$ cat config.mk
export PLATFORM = ihp-sg13g2
export DESIGN_NAME = irq_request_latch
export DESIGN_NICKNAME = d
export VERILOG_FILES = /design/src/rtl/irq_pkg.sv /design/src/rtl/irq_edge_detect.sv /design/src/rtl/irq_request_latch.sv
export SDC_FILE = /design/constraint.sdc
export NUM_CORES = 1
export LEC_CHECK = 0
export ABC_AREA = 1
export CORE_AREA = 22 22 89 99
export DETAILED_ROUTE_END_ITERATION = 10
export DIE_AREA = 0 0 111 121
export DONT_BUFFER_PORTS = 1
export GPL_ROUTABILITY_DRIVEN = 0
export PLACE_DENSITY = 0.72
export SLEW_MARGIN = 30
export SYNTH_ARGS = -nofsm -noshare
export SYNTH_HDL_FRONTEND = slang
export SYNTH_SLANG_ARGS = --single-unit
$ cat constraint.sdc
create_clock -name clk -period 2 [get_ports clk]
set_input_delay 0.3 -clock clk [delete_from_list [all_inputs] [get_ports clk]]
set_output_delay 0.3 -clock clk [all_outputs]
set_load 0.01 [all_outputs]
$ cat src/rtl/irq_pkg.sv
// Shared constants and state encoding for the interrupt request latch.
package irq_pkg;

    localparam int unsigned N           = 8;
    localparam int unsigned IDX_W       = 3;
    localparam int unsigned HOLDOFF_DEF = 4;

    typedef enum logic [1:0] {
        IDLE = 2'd0,
        REQ  = 2'd1,
        HOLD = 2'd2
    } state_t;

endpackage

$ cat src/rtl/irq_edge_detect.sv
// Per-line request qualification: rising-edge or level, selected by edge_mode.
module irq_edge_detect
    import irq_pkg::*;
(
    input  logic         clk,
    input  logic         rst,
    input  logic [N-1:0] irq_in,
    input  logic [N-1:0] edge_mode,
    output logic [N-1:0] set_vec_c
);

    logic [N-1:0] irq_q;

    // Clearing to 0 makes a line already high at reset release look like a fresh edge.
    always_ff @(posedge clk) begin
        if (rst) begin
            irq_q <= '0;
        end else begin
            irq_q <= irq_in;
        end
    end

    assign set_vec_c = (edge_mode & irq_in & ~irq_q) | (~edge_mode & irq_in);

endmodule

$ cat src/rtl/irq_request_latch.sv
// Pending-bit latch with masked snapshot, ack handling and post-ack hold-off,
// feeding an 8-input priority encoder.
module irq_request_latch
    import irq_pkg::*;
#(
    parameter int unsigned HOLDOFF = HOLDOFF_DEF
) (
    input  logic             clk,
    input  logic             rst,
    input  logic [N-1:0]     irq_in,
    input  logic [N-1:0]     edge_mode,
    input  logic [N-1:0]     mask,
    input  logic             ack,
    input  logic [IDX_W-1:0] ack_idx,
    output logic [N-1:0]     req_vec,
    output logic             req_en,
    output logic             ack_err,
    output logic [N-1:0]     pending
);

    localparam int unsigned CNT_W = (HOLDOFF > 1) ? $clog2(HOLDOFF) : 1;

    state_t           state_q, state_d;
    logic [CNT_W-1:0] cnt_q, cnt_d;
    logic [N-1:0]     pending_q, pending_d;
    logic [N-1:0]     req_vec_q, req_vec_d;
    logic             req_en_q, req_en_d;
    logic             ack_err_q, ack_err_d;
    logic             ack_ok;
    logic [N-1:0]     set_vec_c;

    irq_edge_detect u_edge (
        .clk       (clk),
        .rst       (rst),
        .irq_in    (irq_in),
        .edge_mode (edge_mode),
        .set_vec_c (set_vec_c)
    );

    always_ff @(posedge clk) begin
        if (rst) begin
            state_q   <= IDLE;
            cnt_q     <= '0;
            pending_q <= '0;
            req_vec_q <= '0;
            req_en_q  <= 1'b0;
            ack_err_q <= 1'b0;
        end else begin
            state_q   <= state_d;
            cnt_q     <= cnt_d;
            pending_q <= pending_d;
            req_vec_q <= req_vec_d;
            req_en_q  <= req_en_d;
            ack_err_q <= ack_err_d;
        end
    end

    always_comb begin
        state_d   = state_q;
        cnt_d     = cnt_q;
        req_vec_d = req_vec_q;
        ack_err_d = 1'b0;
        ack_ok    = 1'b0;

        case (state_q)
            IDLE: begin
                req_vec_d = '0;
                if ((pending_q & mask) != '0) begin
                    req_vec_d = pending_q & mask;
                    state_d   = REQ;
                end
            end
            REQ: begin
                if (ack) begin
                    if (req_vec_q[ack_idx]) begin
                        ack_ok    = 1'b1;
                        req_vec_d = '0;
                        if (HOLDOFF == 0) begin
                            state_d = IDLE;
                        end else begin
                            cnt_d   = CNT_W'(HOLDOFF - 1);
                            state_d = HOLD;
                        end
                    end else begin
                        ack_err_d = 1'b1;
                    end
                end
            end
            HOLD: begin
                if (cnt_q == '0) begin
                    state_d = IDLE;
                end else begin
                    cnt_d = cnt_q - CNT_W'(1);
                end
            end
            default: begin
                state_d   = IDLE;
                req_vec_d = '0;
            end
        endcase

        // New requests in the same cycle override the clear of a serviced line.
        pending_d = pending_q;
        if (ack_ok) begin
            pending_d[ack_idx] = 1'b0;
        end
        pending_d = pending_d | set_vec_c;

        req_en_d = (state_d == REQ);
    end

    assign req_vec = req_vec_q;
    assign req_en  = req_en_q;
    assign ack_err = ack_err_q;
    assign pending = pending_q;

endmodule

Word level (Yosys, flattened, before mapping):

Index checks and enable logic that the tools add are counted.

* register bits: 30
* output and inout port bits: 18

* $add $sub $neg: 1
* $lt $le $gt $ge: 2
* eq/ne operators: 6
* multiplexer cells: 22
* bitwise operators: 13
* reductions and logical operators: 8

Operators with widths (count)
* bitwise AND 8 bit: 5
* 2-to-1 mux 8 bit: 4
* inverter 8 bit: 3
* one-hot mux 8 bit (3 select lines): 1
* OR 8 bit: 2
* 2-to-1 mux 2 bit: 7
* nonzero test 8 bit: 1
* 2-to-1 mux 1 bit: 6
* != test 2 bit (second input constant): 3
* one-hot mux 2 bit (3 select lines): 1
* == test 2 x 1 -> 1 bit (second input constant): 2
* zero test 2 bit: 2
* < comparator 3 x 4 -> 1 bit (second input constant): 1
* one-hot mux 2 bit (2 select lines): 1
* AND reduction 4 bit: 1
* binary-select mux 1 bit (select 3 bit): 1
* demux 1 bit (select 3 bit): 1
* greater-or-equal comparator 3 x 1 -> 1 bit (second input constant): 1
* inverter 1 bit: 3
* AND reduction 3 bit: 1
* OR reduction 3 bit: 1
* == test 2 bit (second input constant): 1
* nonzero test 2 bit: 1
* subtractor 2 x 1 -> 2 bit (second input constant): 1
* logical AND 1 bit: 1

Longest topological paths before layout:

Gate-level depths: netlist of run 1.

* depth in word-level cells: 8
* mapped depth: 13

Cells and area by module:

From an unflattened synthesis of run 1, not the netlist that was laid out.

* cells, all modules: 169
* area total of the unflattened synthesis: 2698.0 um^2

By module, submodules not included
* irq_request_latch: times used 1, cells each 136, area an instance 2037.6 um^2, sequential area each 1028.8 um^2
* irq_edge_detect: times used 1, cells each 33, area an instance 660.4 um^2, sequential area each 391.9 um^2

Least setup slack after synthesis of run 1:

OpenSTA, ideal clock, no wires.

* kind: input-to-reg
* from: in ack_idx[0]
* to: reg cnt_q[0]
* library setup time: 0.122 ns
* arrival: 0.950 ns
* data required time: 1.878 ns
* path slack: 0.928 ns
* stages on the path: 12
* path through: buf_16 nor3_2 nand2_1 nand2_1 nor2_1 nand2_2 nand2_2 nor2b_2 inv_4 nand2b_2 inv_2 a21oi_2

* cells in the longest elaborated chain, start to end: 4

RTL lines
* from (decl): RTL line irq_request_latch.sv:14 `input logic [IDX_W-1:0] ack_idx,`
* binary-select mux 1 bit (select 3 bit): RTL line irq_request_latch.sv:75 `if (req_vec_q[ack_idx]) begin`
* 2-to-1 mux 1 bit (implied by the code): RTL line irq_request_latch.sv:75
* != test 2 bit (no source line)
* AND reduction 4 bit (no source line)
* to (signal assigned): RTL line irq_request_latch.sv:50 `cnt_q <= cnt_d;`
* to (decl): RTL line irq_request_latch.sv:24 `logic [CNT_W-1:0] cnt_q, cnt_d;`

No other way between the ends. The select of a mux whose other input is x is not followed.
A chain may end at the register's enable or synchronous reset.

Worst setup path in the final report of run 1:

* from: reg req_vec_q[0] (netlist: req_vec[0])
* to: reg req_vec_q[2] (netlist: req_vec[2])

* cells in the longest elaborated chain, start to end: 4

RTL lines
* from (decl): RTL line irq_request_latch.sv:26 `logic [N-1:0] req_vec_q, req_vec_d;`
* from (signal assigned): RTL line irq_request_latch.sv:52 `req_vec_q <= req_vec_d;`
* binary-select mux 1 bit (select 3 bit): RTL line irq_request_latch.sv:75
* 2-to-1 mux 1 bit (implied by the code): RTL line irq_request_latch.sv:75
* != test 2 bit (no source line)
* AND reduction 3 bit (no source line)

No other way between the ends. The select of a mux whose other input is x is not followed.

==> results of run 1 <==
-- final timing paths --
path | from | end | slack, ps | depth (start not counted)
worst max-delay path | req_vec[0]$_SDFFE_PP0P_ | req_vec[2]$_SDFFE_PP0P_ | 930 | 9
worst min-delay path | rst | req_vec[4]$_SDFFE_PP0P_ | 130 | 1
worst max register to register | req_vec[0]$_SDFFE_PP0P_ | req_vec[2]$_SDFFE_PP0P_ | 930 | 9
worst min register to register | cnt_q[1]$_SDFFE_PP0P_ | cnt_q[1]$_SDFFE_PP0P_ | 310 | 2
-- cells in the final DEF, fill, tap and decap left out, types with 4 or more instances in the layout --
cell type,Yosys,layout
nand2_1,58,58
dfrbpq_1,29,29
tiehi,1,29
nand3_1,13,13
a21oi_1,11,11
buf_4,0,9
nor2b_1,8,8
inv_1,5,8
nor2_2,7,7
nor2_1,6,6
o21ai_1,5,5
nand2_2,4,4
nand2b_1,4,4
-- layer usage --
layer / up-vias / part of all wire (%) / track usage (%)
Metal1: 608 / - / -
Metal2: 490 / 54 / 16.1
Metal3: 24 / 43 / 8.69
Metal4: 0 / 2.3 / 0.149
Metal5: - / 0 / 0
-- sequential cells by signal, indices dropped and copies added, names as in the netlist --
name	flops
req_vec	8
state_q	2
u_edge.irq_q	8
pending	8
ack_err	1
cnt_q	2
-- cells in the mapped netlist --
cell,instances,area (sq um)
a21oi_1,11,99.8
a21oi_2,1,14.5
a221oi_1,2,29.0
buf_1,2,14.5
buf_16,1,45.4
dfrbpq_1,29,1420
inv_1,5,27.2
inv_2,2,14.5
inv_4,2,21.8
nand2_1,58,421
nand2_2,4,43.5
nand2b_1,4,36.3
nand2b_2,1,14.5
nand3_1,13,118
nand4_1,1,10.9
nor2_1,6,43.5
nor2_2,7,76.2
nor2b_1,8,72.6
nor2b_2,1,12.7
nor3_1,1,9.07
nor3_2,2,32.7
o21ai_1,5,45.4
tiehi,1,7.26
-- power breakdown --
part / total, W / switching, W / internal, W
combinational: 0.0000724 / 0.0000454 / 0.0000270
clock: 0.000308 / 0.000139 / 0.000168
sequential: 0.000851 / 0.0000262 / 0.000825
-- cell type report --
cell class              count  area share [%]
clock buffers               9            4.45
flip-flops and latches     29            48.4
tie cells                  29            7.17
inverters                   9            2.16
clock inverters             3           0.556
repair buffers              2           0.494
multi-input cells         125            36.8
-- per-stage QoR --
step | total power (W) | area (sq um)
floorplan | 0.000913 | 2830
global placement | 0.000928 | 2790
detailed placement | 0.000931 | 2790
CTS | 0.00124 | 2940
global route | 0.00128 | 2940
finish | 0.00123 | 2940
-- kinds of logic after synthesis --
group | after synthesis
buffers and inverters | 12
AOI/OAI and AO/OA | 19
DFF | 29
other | 1
and+or+nand+nor | 106
-- worst max-delay path: stages, from the launching register on --
cell and delay [ps]:
dfrbpq_1 230, nand3_1 70, nand2_1 70, nor2_1 100
nand2_2 80, nand2_2 50, nand2_1 90, nand2_2 120
nand2_1 80, a21oi_1 70
==> flow_metrics.py, run 1 <==
metrics = {
    "clocking": {
        "postCtsSetupRepairBufs": 0,
        "clk_pin_slew_ps": 40,
        "cts_tree": "done",
        "numCtsBuffers": 9,
        "cts.sinks": 29,
        "h-tree-depth": 3,
        "clk_latency_ps": 220,
        "cts-resized-gates": 0,
        "postCtsHoldBufs": 0,
        "clk_path_buf_depth": 2,
        "cts_root_buf": "buf_4",
    },
    "layout": {
        "area_delta_synth_final_pct": 11.6,
        "multiInputGateArea_sq_um": 1080,
        "postLayoutCoreUtil_pct": 58.2,
        "fillCellCount": 304,
        "final_nets": 235,
        "diodes": 0,
        "ff_latch_area_sq_um": 1420,
        "fin_cells": 206,
        "layout-drive-gt1-share_pct": 14.1,
    },
    "synth": {
        "yosysSeqAreaShare_pct": 54.0,
        "yosysWarnings": 1,
        "synth-compound-area-share_pct": 7.17,
        "synth_comb_area_leader": "simple AND/OR/NAND/NOR gates",
        "ys_types": 23,
        "synthCells": 167,
        "syn-cell-area_sq_um": 2630,
        "synthSimpleGateAreaFrac_pct": 33.9,
        "synth-xor-area-share_pct": 0,
        "postSynthAreaPerCell_sq_um": 15.8,
        "synth_mux_area_share_pct": 0,
        "ys_seq_elements": 29,
    },
    "placed_design": {
        "hpwlAfterDp_mm": 4.26,
        "dp.cells": 194,
        "placement.io_buffers": 0,
        "dp_slack_ps": 831,
    },
    "timing": {
        "fmax_ghz": 0.931,
        "worst_pin_slew_ps": 177,
        "fin_ws_ps": 926,
        "period_minus_slack_ps": 1070,
        "period_share_pct": 53.7,
        "hold_slack_ps": 132,
        "tns_ps": 0,
        "setup_viol": 0,
        "drv_fanout": 0,
        "hold_viol_final": 0,
        "maxSlewHeadroom_pct": 92.9,
        "slew_violations": 0,
        "clock_skew_ps": 3.01,
        "rsz0062_at_grt": "false",
    },
    "global_routing": {
        "grt_max_degree": 21,
        "grt_pass1_vias": 1228,
        "overflow": 0,
        "antenna_found_initial": 0,
        "grt_use_total_pct": 5.97,
        "grt_pass1_wl_mm": 8.09,
    },
    "critical_path": {
        "crit_arrival_ps": 1170,
        "worstSetupPathType": "flop to flop",
        "critical_path_required_ps": 2100,
        "startpoint_type": "flop",
        "cp-end-kind": "flop",
        "critPathMaxFanout": 8,
    },
    "floorplanning": {
        "core_area_sq_um": 5040,
        "die_h_um": 121,
        "tap_cells": 0,
        "dieArea_sq_um": 13400,
        "rows": 20,
        "die_w_um": 111,
        "ioPinCount": 48,
        "start_util_pct": 52.2,
    },
    "drt": {
        "wire_per_inst_um": 25.8,
        "drcViolationCount": 0,
        "drt-metal2-wl_mm": 2.89,
        "dr_wl_metal4_um": 124,
        "drtPass1Iterations": 4,
        "vias_per_cell": 5.45,
        "ant_nets": 0,
        "routed_wl_mm": 5.31,
        "metal3WireLength_mm": 2.30,
        "num_vias": 1122,
        "drt-initial-drc-count": 52,
    },
    "status": {
        "status": "complete, no violations",
    },
    "flow_run": {
        "maxCapViolCount": 0,
    },
    "power": {
        "power_density_nw_per_um2": 419,
        "p_leak_nw": 138,
        "ir_worst_vdd_uv": 3350,
    },
    "hold_path": {
        "hp-class": "input port to flop",
    },
}
Note: power is estimated with default switching activity, not from simulation.
==> inputs of run 2 (changes only) <==
ABC_AREA = 0   (was 1)
CORE_AREA = 22 22 90 100   (was 22 22 89 99)
DIE_AREA = 0 0 112 122   (was 0 0 111 121)
PLACE_DENSITY = 0.75   (was 0.72)
clock period = 0.94 ns   (was 2 ns; I/O delays follow)
==> run 2 against run 1 <==
The flow now finishes with violations (negative setup slack); critical path type unchanged; setup slack got worse by 970 ps; hold slack got worse by 110 ps; non-clock buffer count increased by 37.
==> flow_metrics.py, run 2 <==
metrics = {
    "drt": {
        "highest_layer": "Metal4",
        "dr_wl_metal4_um": 227,
        "ant_nets": 0,
        "wire_per_inst_um": 26.7,
        "routed_wl_mm": 6.20,
        "vias_per_cell": 5.84,
        "drt-initial-drc-count": 91,
        "metal3WireLength_mm": 2.52,
        "drtPass1Iterations": 4,
        "drcViolationCount": 0,
        "num_vias": 1355,
        "drt-metal2-wl_mm": 3.46,
    },
    "synth": {
        "synth_commonest_cells": "29 x dfrbpq_1, 19 x nand3_1, 14 x nand2_1, 11 x a21oi_1, 9 x nor2b_1",
        "ys_types": 25,
        "synthFlopType": "dfrbpq_1",
        "synth_top_area_share_pct": 52.4,
        "synthTopCellsByArea": "dfrbpq_1 52%, nand3_1 6.4%, nand2_1 3.8%",
        "yosysWarnings": 1,
        "postSynthAreaPerCell_sq_um": 16.8,
        "synthCells": 161,
        "synth_area_leader_cell": "dfrbpq_1",
        "yosysSeqAreaShare_pct": 52.4,
        "syn-cell-area_sq_um": 2710,
        "synth_most_common_cell": "dfrbpq_1",
        "ys_seq_elements": 29,
    },
    "floorplanning": {
        "start_util_pct": 52.9,
        "die_h_um": 122,
        "rows": 20,
        "dieArea_sq_um": 13700,
        "tap_cells": 0,
        "die_w_um": 112,
        "core_area_sq_um": 5120,
        "ioPinCount": 48,
    },
    "clocking": {
        "clk_pin_slew_ps": 40,
        "clk_path_buf_depth": 2,
        "cts.sinks": 29,
        "h-tree-depth": 3,
        "cts_tree": "done",
        "numCtsBuffers": 9,
        "clk_latency_ps": 220,
        "cts_root_buf": "buf_4",
    },
    "critical_path": {
        "critPathMaxStageDelay_ps": 260,
        "cp_slowest_cell": "mux4_1",
        "startpoint_type": "flop",
        "crit_arrival_ps": 1080,
        "worstSetupPathType": "flop to flop",
        "critPathMaxFanout": 4,
        "crit_chain": "mux2_1 > mux4_1 > buf_8 > nor3_2 > nand2b_1",
        "critical_path_required_ps": 1040,
        "cp-end-kind": "flop",
    },
    "timing": {
        "drv_fanout": 0,
        "rsz0062_at_grt": "true",
        "clock_skew_ps": 6.91,
        "slew_violations": 0,
        "fmax_ghz": 1.01,
        "period_share_pct": 105,
        "worst_pin_slew_ps": 198,
        "period_minus_slack_ps": 986,
        "fin_ws_ps": -45.6,
        "maxSlewHeadroom_pct": 92.1,
        "hold_viol_final": 0,
        "hold_slack_ps": 22.1,
        "tns_ps": -360,
        "setup_viol": 16,
    },
    "hold_path": {
        "hp-class": "input port to flop",
    },
    "flow_run": {
        "maxCapViolCount": 0,
    },
    "global_routing": {
        "antenna_found_initial": 0,
        "grt_use_total_pct": 6.51,
        "grt_pass1_vias": 1266,
        "grt_pass1_wl_mm": 8.99,
        "overflow": 0,
        "grt_max_degree": 17,
    },
    "status": {
        "status": "finished with violations",
        "violations": "negative setup slack",
    },
    "power": {
        "ir_worst_vdd_uv": 5870,
        "p_leak_nw": 124,
        "power_density_nw_per_um2": 795,
    },
    "layout": {
        "layout-drive-gt1-share_pct": 11.6,
        "layout_common_cells": "29 x tiehi, 28 x buf_1, 21 x dfrbpq_1",
        "area_delta_synth_final_pct": 25.7,
        "fillCellCount": 260,
        "final_nets": 261,
        "diodes": 0,
        "final_common_cell": "tiehi",
        "postLayoutCoreUtil_pct": 66.5,
    },
    "placed_design": {
        "hpwlAfterDp_mm": 4.70,
        "placement.io_buffers": 0,
        "dp_slack_ps": -30.4,
    },
}
[run 2: cell types whose count changed in the layout (fill, tap and decap cells not counted), sizes merged, moves of 6 or more]
| cell | delta |
|---|---|
| buf | +31 |
| dlygate4sd3 | +6 |
| nand2 | -48 |
| nand3 | +6 |
| nand3b | +8 |
| nor2 | -7 |
[run 2: worst max-delay path: cells and delay by family, from the launching register on]
family,cells,cell delay [ps]
flops,1,190
mux,2,380
buf+inv,1,110
simple gates,2,180
[run 2: layout make-up]
class / count / area, sq um / share of cell area, %
clock buffers: 9 / 131 / 3.84
inverters: 7 / 38.1 / 1.12
clock inverters: 3 / 16.3 / 0.480
flip-flops and latches: 29 / 1440 / 42.2
tie cells: 29 / 210 / 6.18
multi-input cells: 116 / 1200 / 35.1
repair buffers: 39 / 377 / 11.1
[run 2: cells by family after synthesis]
family                 after synthesis  synth area share (%)
and+or+nand+nor                     83                  28.0
other                                1                 0.268
DFF                                 29                  52.4
muxes                                5                  4.09
AOI/OAI and AO/OA                   28                  10.8
buffers and inverters               15                  4.42
[run 2: what timing repair did]
| action | CTS | global route |
|---|---|---|
| hold buffers | 5 | 1 |
| gates resized for setup | 3 | 8 |
| endpoints found under the setup margin | 13 | 21 |
| cloned | 0 | 0 |
| pin swaps | 1 | 7 |
| hold endpoints to repair | 14 | 1 |
| setup buffers | 2 | 5 |
[run 2: worst paths after layout]
path                                                 start                         end  slack (ps)  depth (start not counted)
worst max-delay path               req_vec[1]$_SDFFE_PP0P_     req_vec[3]$_SDFFE_PP0P_         -50                          5
worst min-delay path                             irq_in[7]  u_edge.irq_q[7]$_SDFF_PP0_          20                          1
worst max register to register     req_vec[1]$_SDFFE_PP0P_     req_vec[3]$_SDFFE_PP0P_         -50                          5
worst min register to register  u_edge.irq_q[3]$_SDFF_PP0_       pending[3]$_SDFF_PP0_         330                          3
[run 2: stage by stage]
stage,power [W],instances,area [sq um]
floorplan,0.00196,189,2970
CTS,0.00270,224,3300
detailed placement,0.00202,205,3050
global placement,0.00201,205,3050
finish,0.00271,232,3400
global route,0.00280,232,3400
[run 2: power by group]
part	internal (W)	switching, W
Sequential	0.00175	0.0000291
Clock	0.000359	0.000301
Combinational	0.000122	0.000141
Total	0.00224	0.000471
[run 2: metal layers]
layer	vias up	track usage [%]
Metal5	-	0
Metal4	0	0.110
Metal3	38	8.94
Metal2	616	18.4
Metal1	701	-
==> inputs of run 3 (changes only) <==
CORE_AREA = 18 18 86 96   (was 22 22 90 100)
DIE_AREA = 0 0 104 114   (was 0 0 112 122)
==> run 3 against run 2 <==
The flow still finishes with violations (negative setup slack); largest cell class unchanged; sequential power about the same; clock power increased by 0.8%; non-clock buffer count increased by 2; utilization increased by 0.39 points; register-to-register slack about the same; sequential share of layout area decreased by 0.35 points; power increased by 0.37%; largest power group unchanged; critical endpoint is now cnt_q[1]$_SDFFE_PP0P_; cell area increased by 0.59%; routed wire length decreased by 2.2%.
==> flow_metrics.py, run 3 (synthesized netlist as in run 2, its figures left out) <==
metrics = {
    "timing": {
        "fin_ws_ps": -40.3,
        "period_share_pct": 104,
        "drv_fanout": 0,
        "worst_pin_slew_ps": 193,
        "setup_viol": 12,
        "maxSlewHeadroom_pct": 92.3,
        "hold_viol_final": 0,
        "period_minus_slack_ps": 980,
        "rsz0062_at_grt": "true",
        "clock_skew_ps": 4.39,
        "slew_violations": 0,
        "fmax_ghz": 1.02,
    },
    "layout": {
        "diodes": 0,
        "layout-drive-gt1-share_pct": 11.5,
        "area_delta_synth_final_pct": 26.4,
        "postLayoutCoreUtil_pct": 66.9,
        "final_nets": 263,
        "final_common_cell": "buf_1",
        "layout_common_cells": "30 x buf_1, 29 x tiehi, 23 x dfrbpq_1",
    },
    "global_routing": {
        "grt_max_degree": 17,
        "grt_use_total_pct": 7.36,
        "antenna_found_initial": 0,
        "overflow": 0,
        "grt_pass1_vias": 1344,
        "grt_pass1_wl_mm": 8.91,
    },
    "clocking": {
        "cts_tree": "done",
        "h-tree-depth": 3,
        "clk_pin_slew_ps": 40,
        "clk_latency_ps": 220,
        "clk_path_buf_depth": 2,
        "cts_root_buf": "buf_4",
        "cts.sinks": 29,
        "numCtsBuffers": 9,
    },
    "floorplanning": {
        "start_util_pct": 52.9,
        "ioPinCount": 48,
        "dieArea_sq_um": 11900,
        "tap_cells": 0,
        "die_w_um": 104,
        "die_h_um": 114,
        "rows": 20,
        "core_area_sq_um": 5120,
    },
    "drt": {
        "wire_per_inst_um": 25.9,
        "drcViolationCount": 0,
        "drt-initial-drc-count": 177,
        "vias_per_cell": 5.88,
        "drtPass1Iterations": 4,
        "ant_nets": 0,
        "routed_wl_mm": 6.07,
        "num_vias": 1376,
    },
    "critical_path": {
        "worstSetupPathType": "flop to flop",
        "critPathMaxFanout": 4,
        "startpoint_type": "flop",
        "cp-startpoint": "req_vec[2]$_SDFFE_PP0P_",
        "r2r_end": "cnt_q[1]$_SDFFE_PP0P_",
        "crit_arrival_ps": 1060,
        "cp-end-kind": "flop",
        "r2r_cells": 5,
        "r2r_start": "req_vec[2]$_SDFFE_PP0P_",
        "r2r_setup_slack_ps": -40,
        "critical_path_required_ps": 1020,
    },
    "placed_design": {
        "dp_slack_ps": -21.9,
        "placement.io_buffers": 0,
        "hpwlAfterDp_mm": 4.59,
    },
    "flow_run": {
        "maxCapViolCount": 0,
    },
    "status": {
        "violations": "negative setup slack",
        "status": "finished with violations",
    },
    "hold_path": {
        "holdPathEnd": "u_edge.irq_q[7]$_SDFF_PP0_",
        "hp-start": "irq_in[7]",
        "hp-class": "input port to flop",
        "hold_depth": 1,
    },
    "power": {
        "power_density_nw_per_um2": 793,
        "ir_worst_vdd_uv": 5940,
        "p_leak_nw": 126,
    },
}
## run 3: worst max-delay path by stage
| stage | to | slack [ps] |
|---|---|---|
| after detailed placement | cnt_q[1]$_SDFFE_PP0P_ | -20 |
| after floorplan | req_vec[0]$_SDFFE_PP0P_ | -50 |
| after global placement | pending[6]$_SDFF_PP0_ | 20 |
| after global routing | cnt_q[1]$_SDFFE_PP0P_ | -100 |
| after CTS | req_vec[0]$_SDFFE_PP0P_ | -30 |
| final | cnt_q[1]$_SDFFE_PP0P_ | -40 |
## run 3: where the power goes
part	total, W	switching [W]	internal, W
clock network	0.000665	0.000306	0.000359
registers	0.00178	0.0000273	0.00175
logic	0.000271	0.000146	0.000125
total	0.00272	0.000479	0.00224
## run 3: layout make-up
type	count	area [sq um]
clock inverters	3	16.3
fillers	249	1690
repair buffers	41	392
clock buffers	9	131
inverters	7	38.1
multi-input cells	116	1200
tie cells	29	210
flip-flops and latches	29	1430
## run 3: routing by layer
layer | vias to the layer above | wire, um | track usage (%)
Metal1 | 701 | - | -
Metal2 | 625 | 3280 | 20.0
Metal4 | 0 | 305 | 0.384
Metal5 | - | 0 | 0
Metal3 | 50 | 2480 | 10.5
## run 3: repair_timing
action / CTS / global route
gates resized for setup: 2 / 7
hold buffers: 2 / 4
setup endpoints to repair: 15 / 21
hold endpoints to repair: 14 / 4
setup buffers: 2 / 6
pin swaps: 2 / 7
## run 3: worst max-delay path, cell delays in order, from the launching register on
cell,delay (ps)
dfrbpq_1,190
mux2_1,110
mux4_1,220
buf_1,100
nand2b_2,70
a221oi_1,150
## run 3: through the flow
step | hold WS [ps] | TNS, ps | instance area (sq um) | instances | power (W)
3_5_place_dp | 210 | -83.0 | 3080 | 206 | 0.00203
5_1_grt | 4.32 | -1100 | 3420 | 234 | 0.00282
6_report | 14.5 | -146 | 3420 | 234 | 0.00272
2_1_floorplan | 231 | -272 | 2970 | 189 | 0.00196
4_1_cts | 0.791 | -183 | 3280 | 222 | 0.00270
3_3_place_gp | 209 | 0 | 3080 | 206 | 0.00202
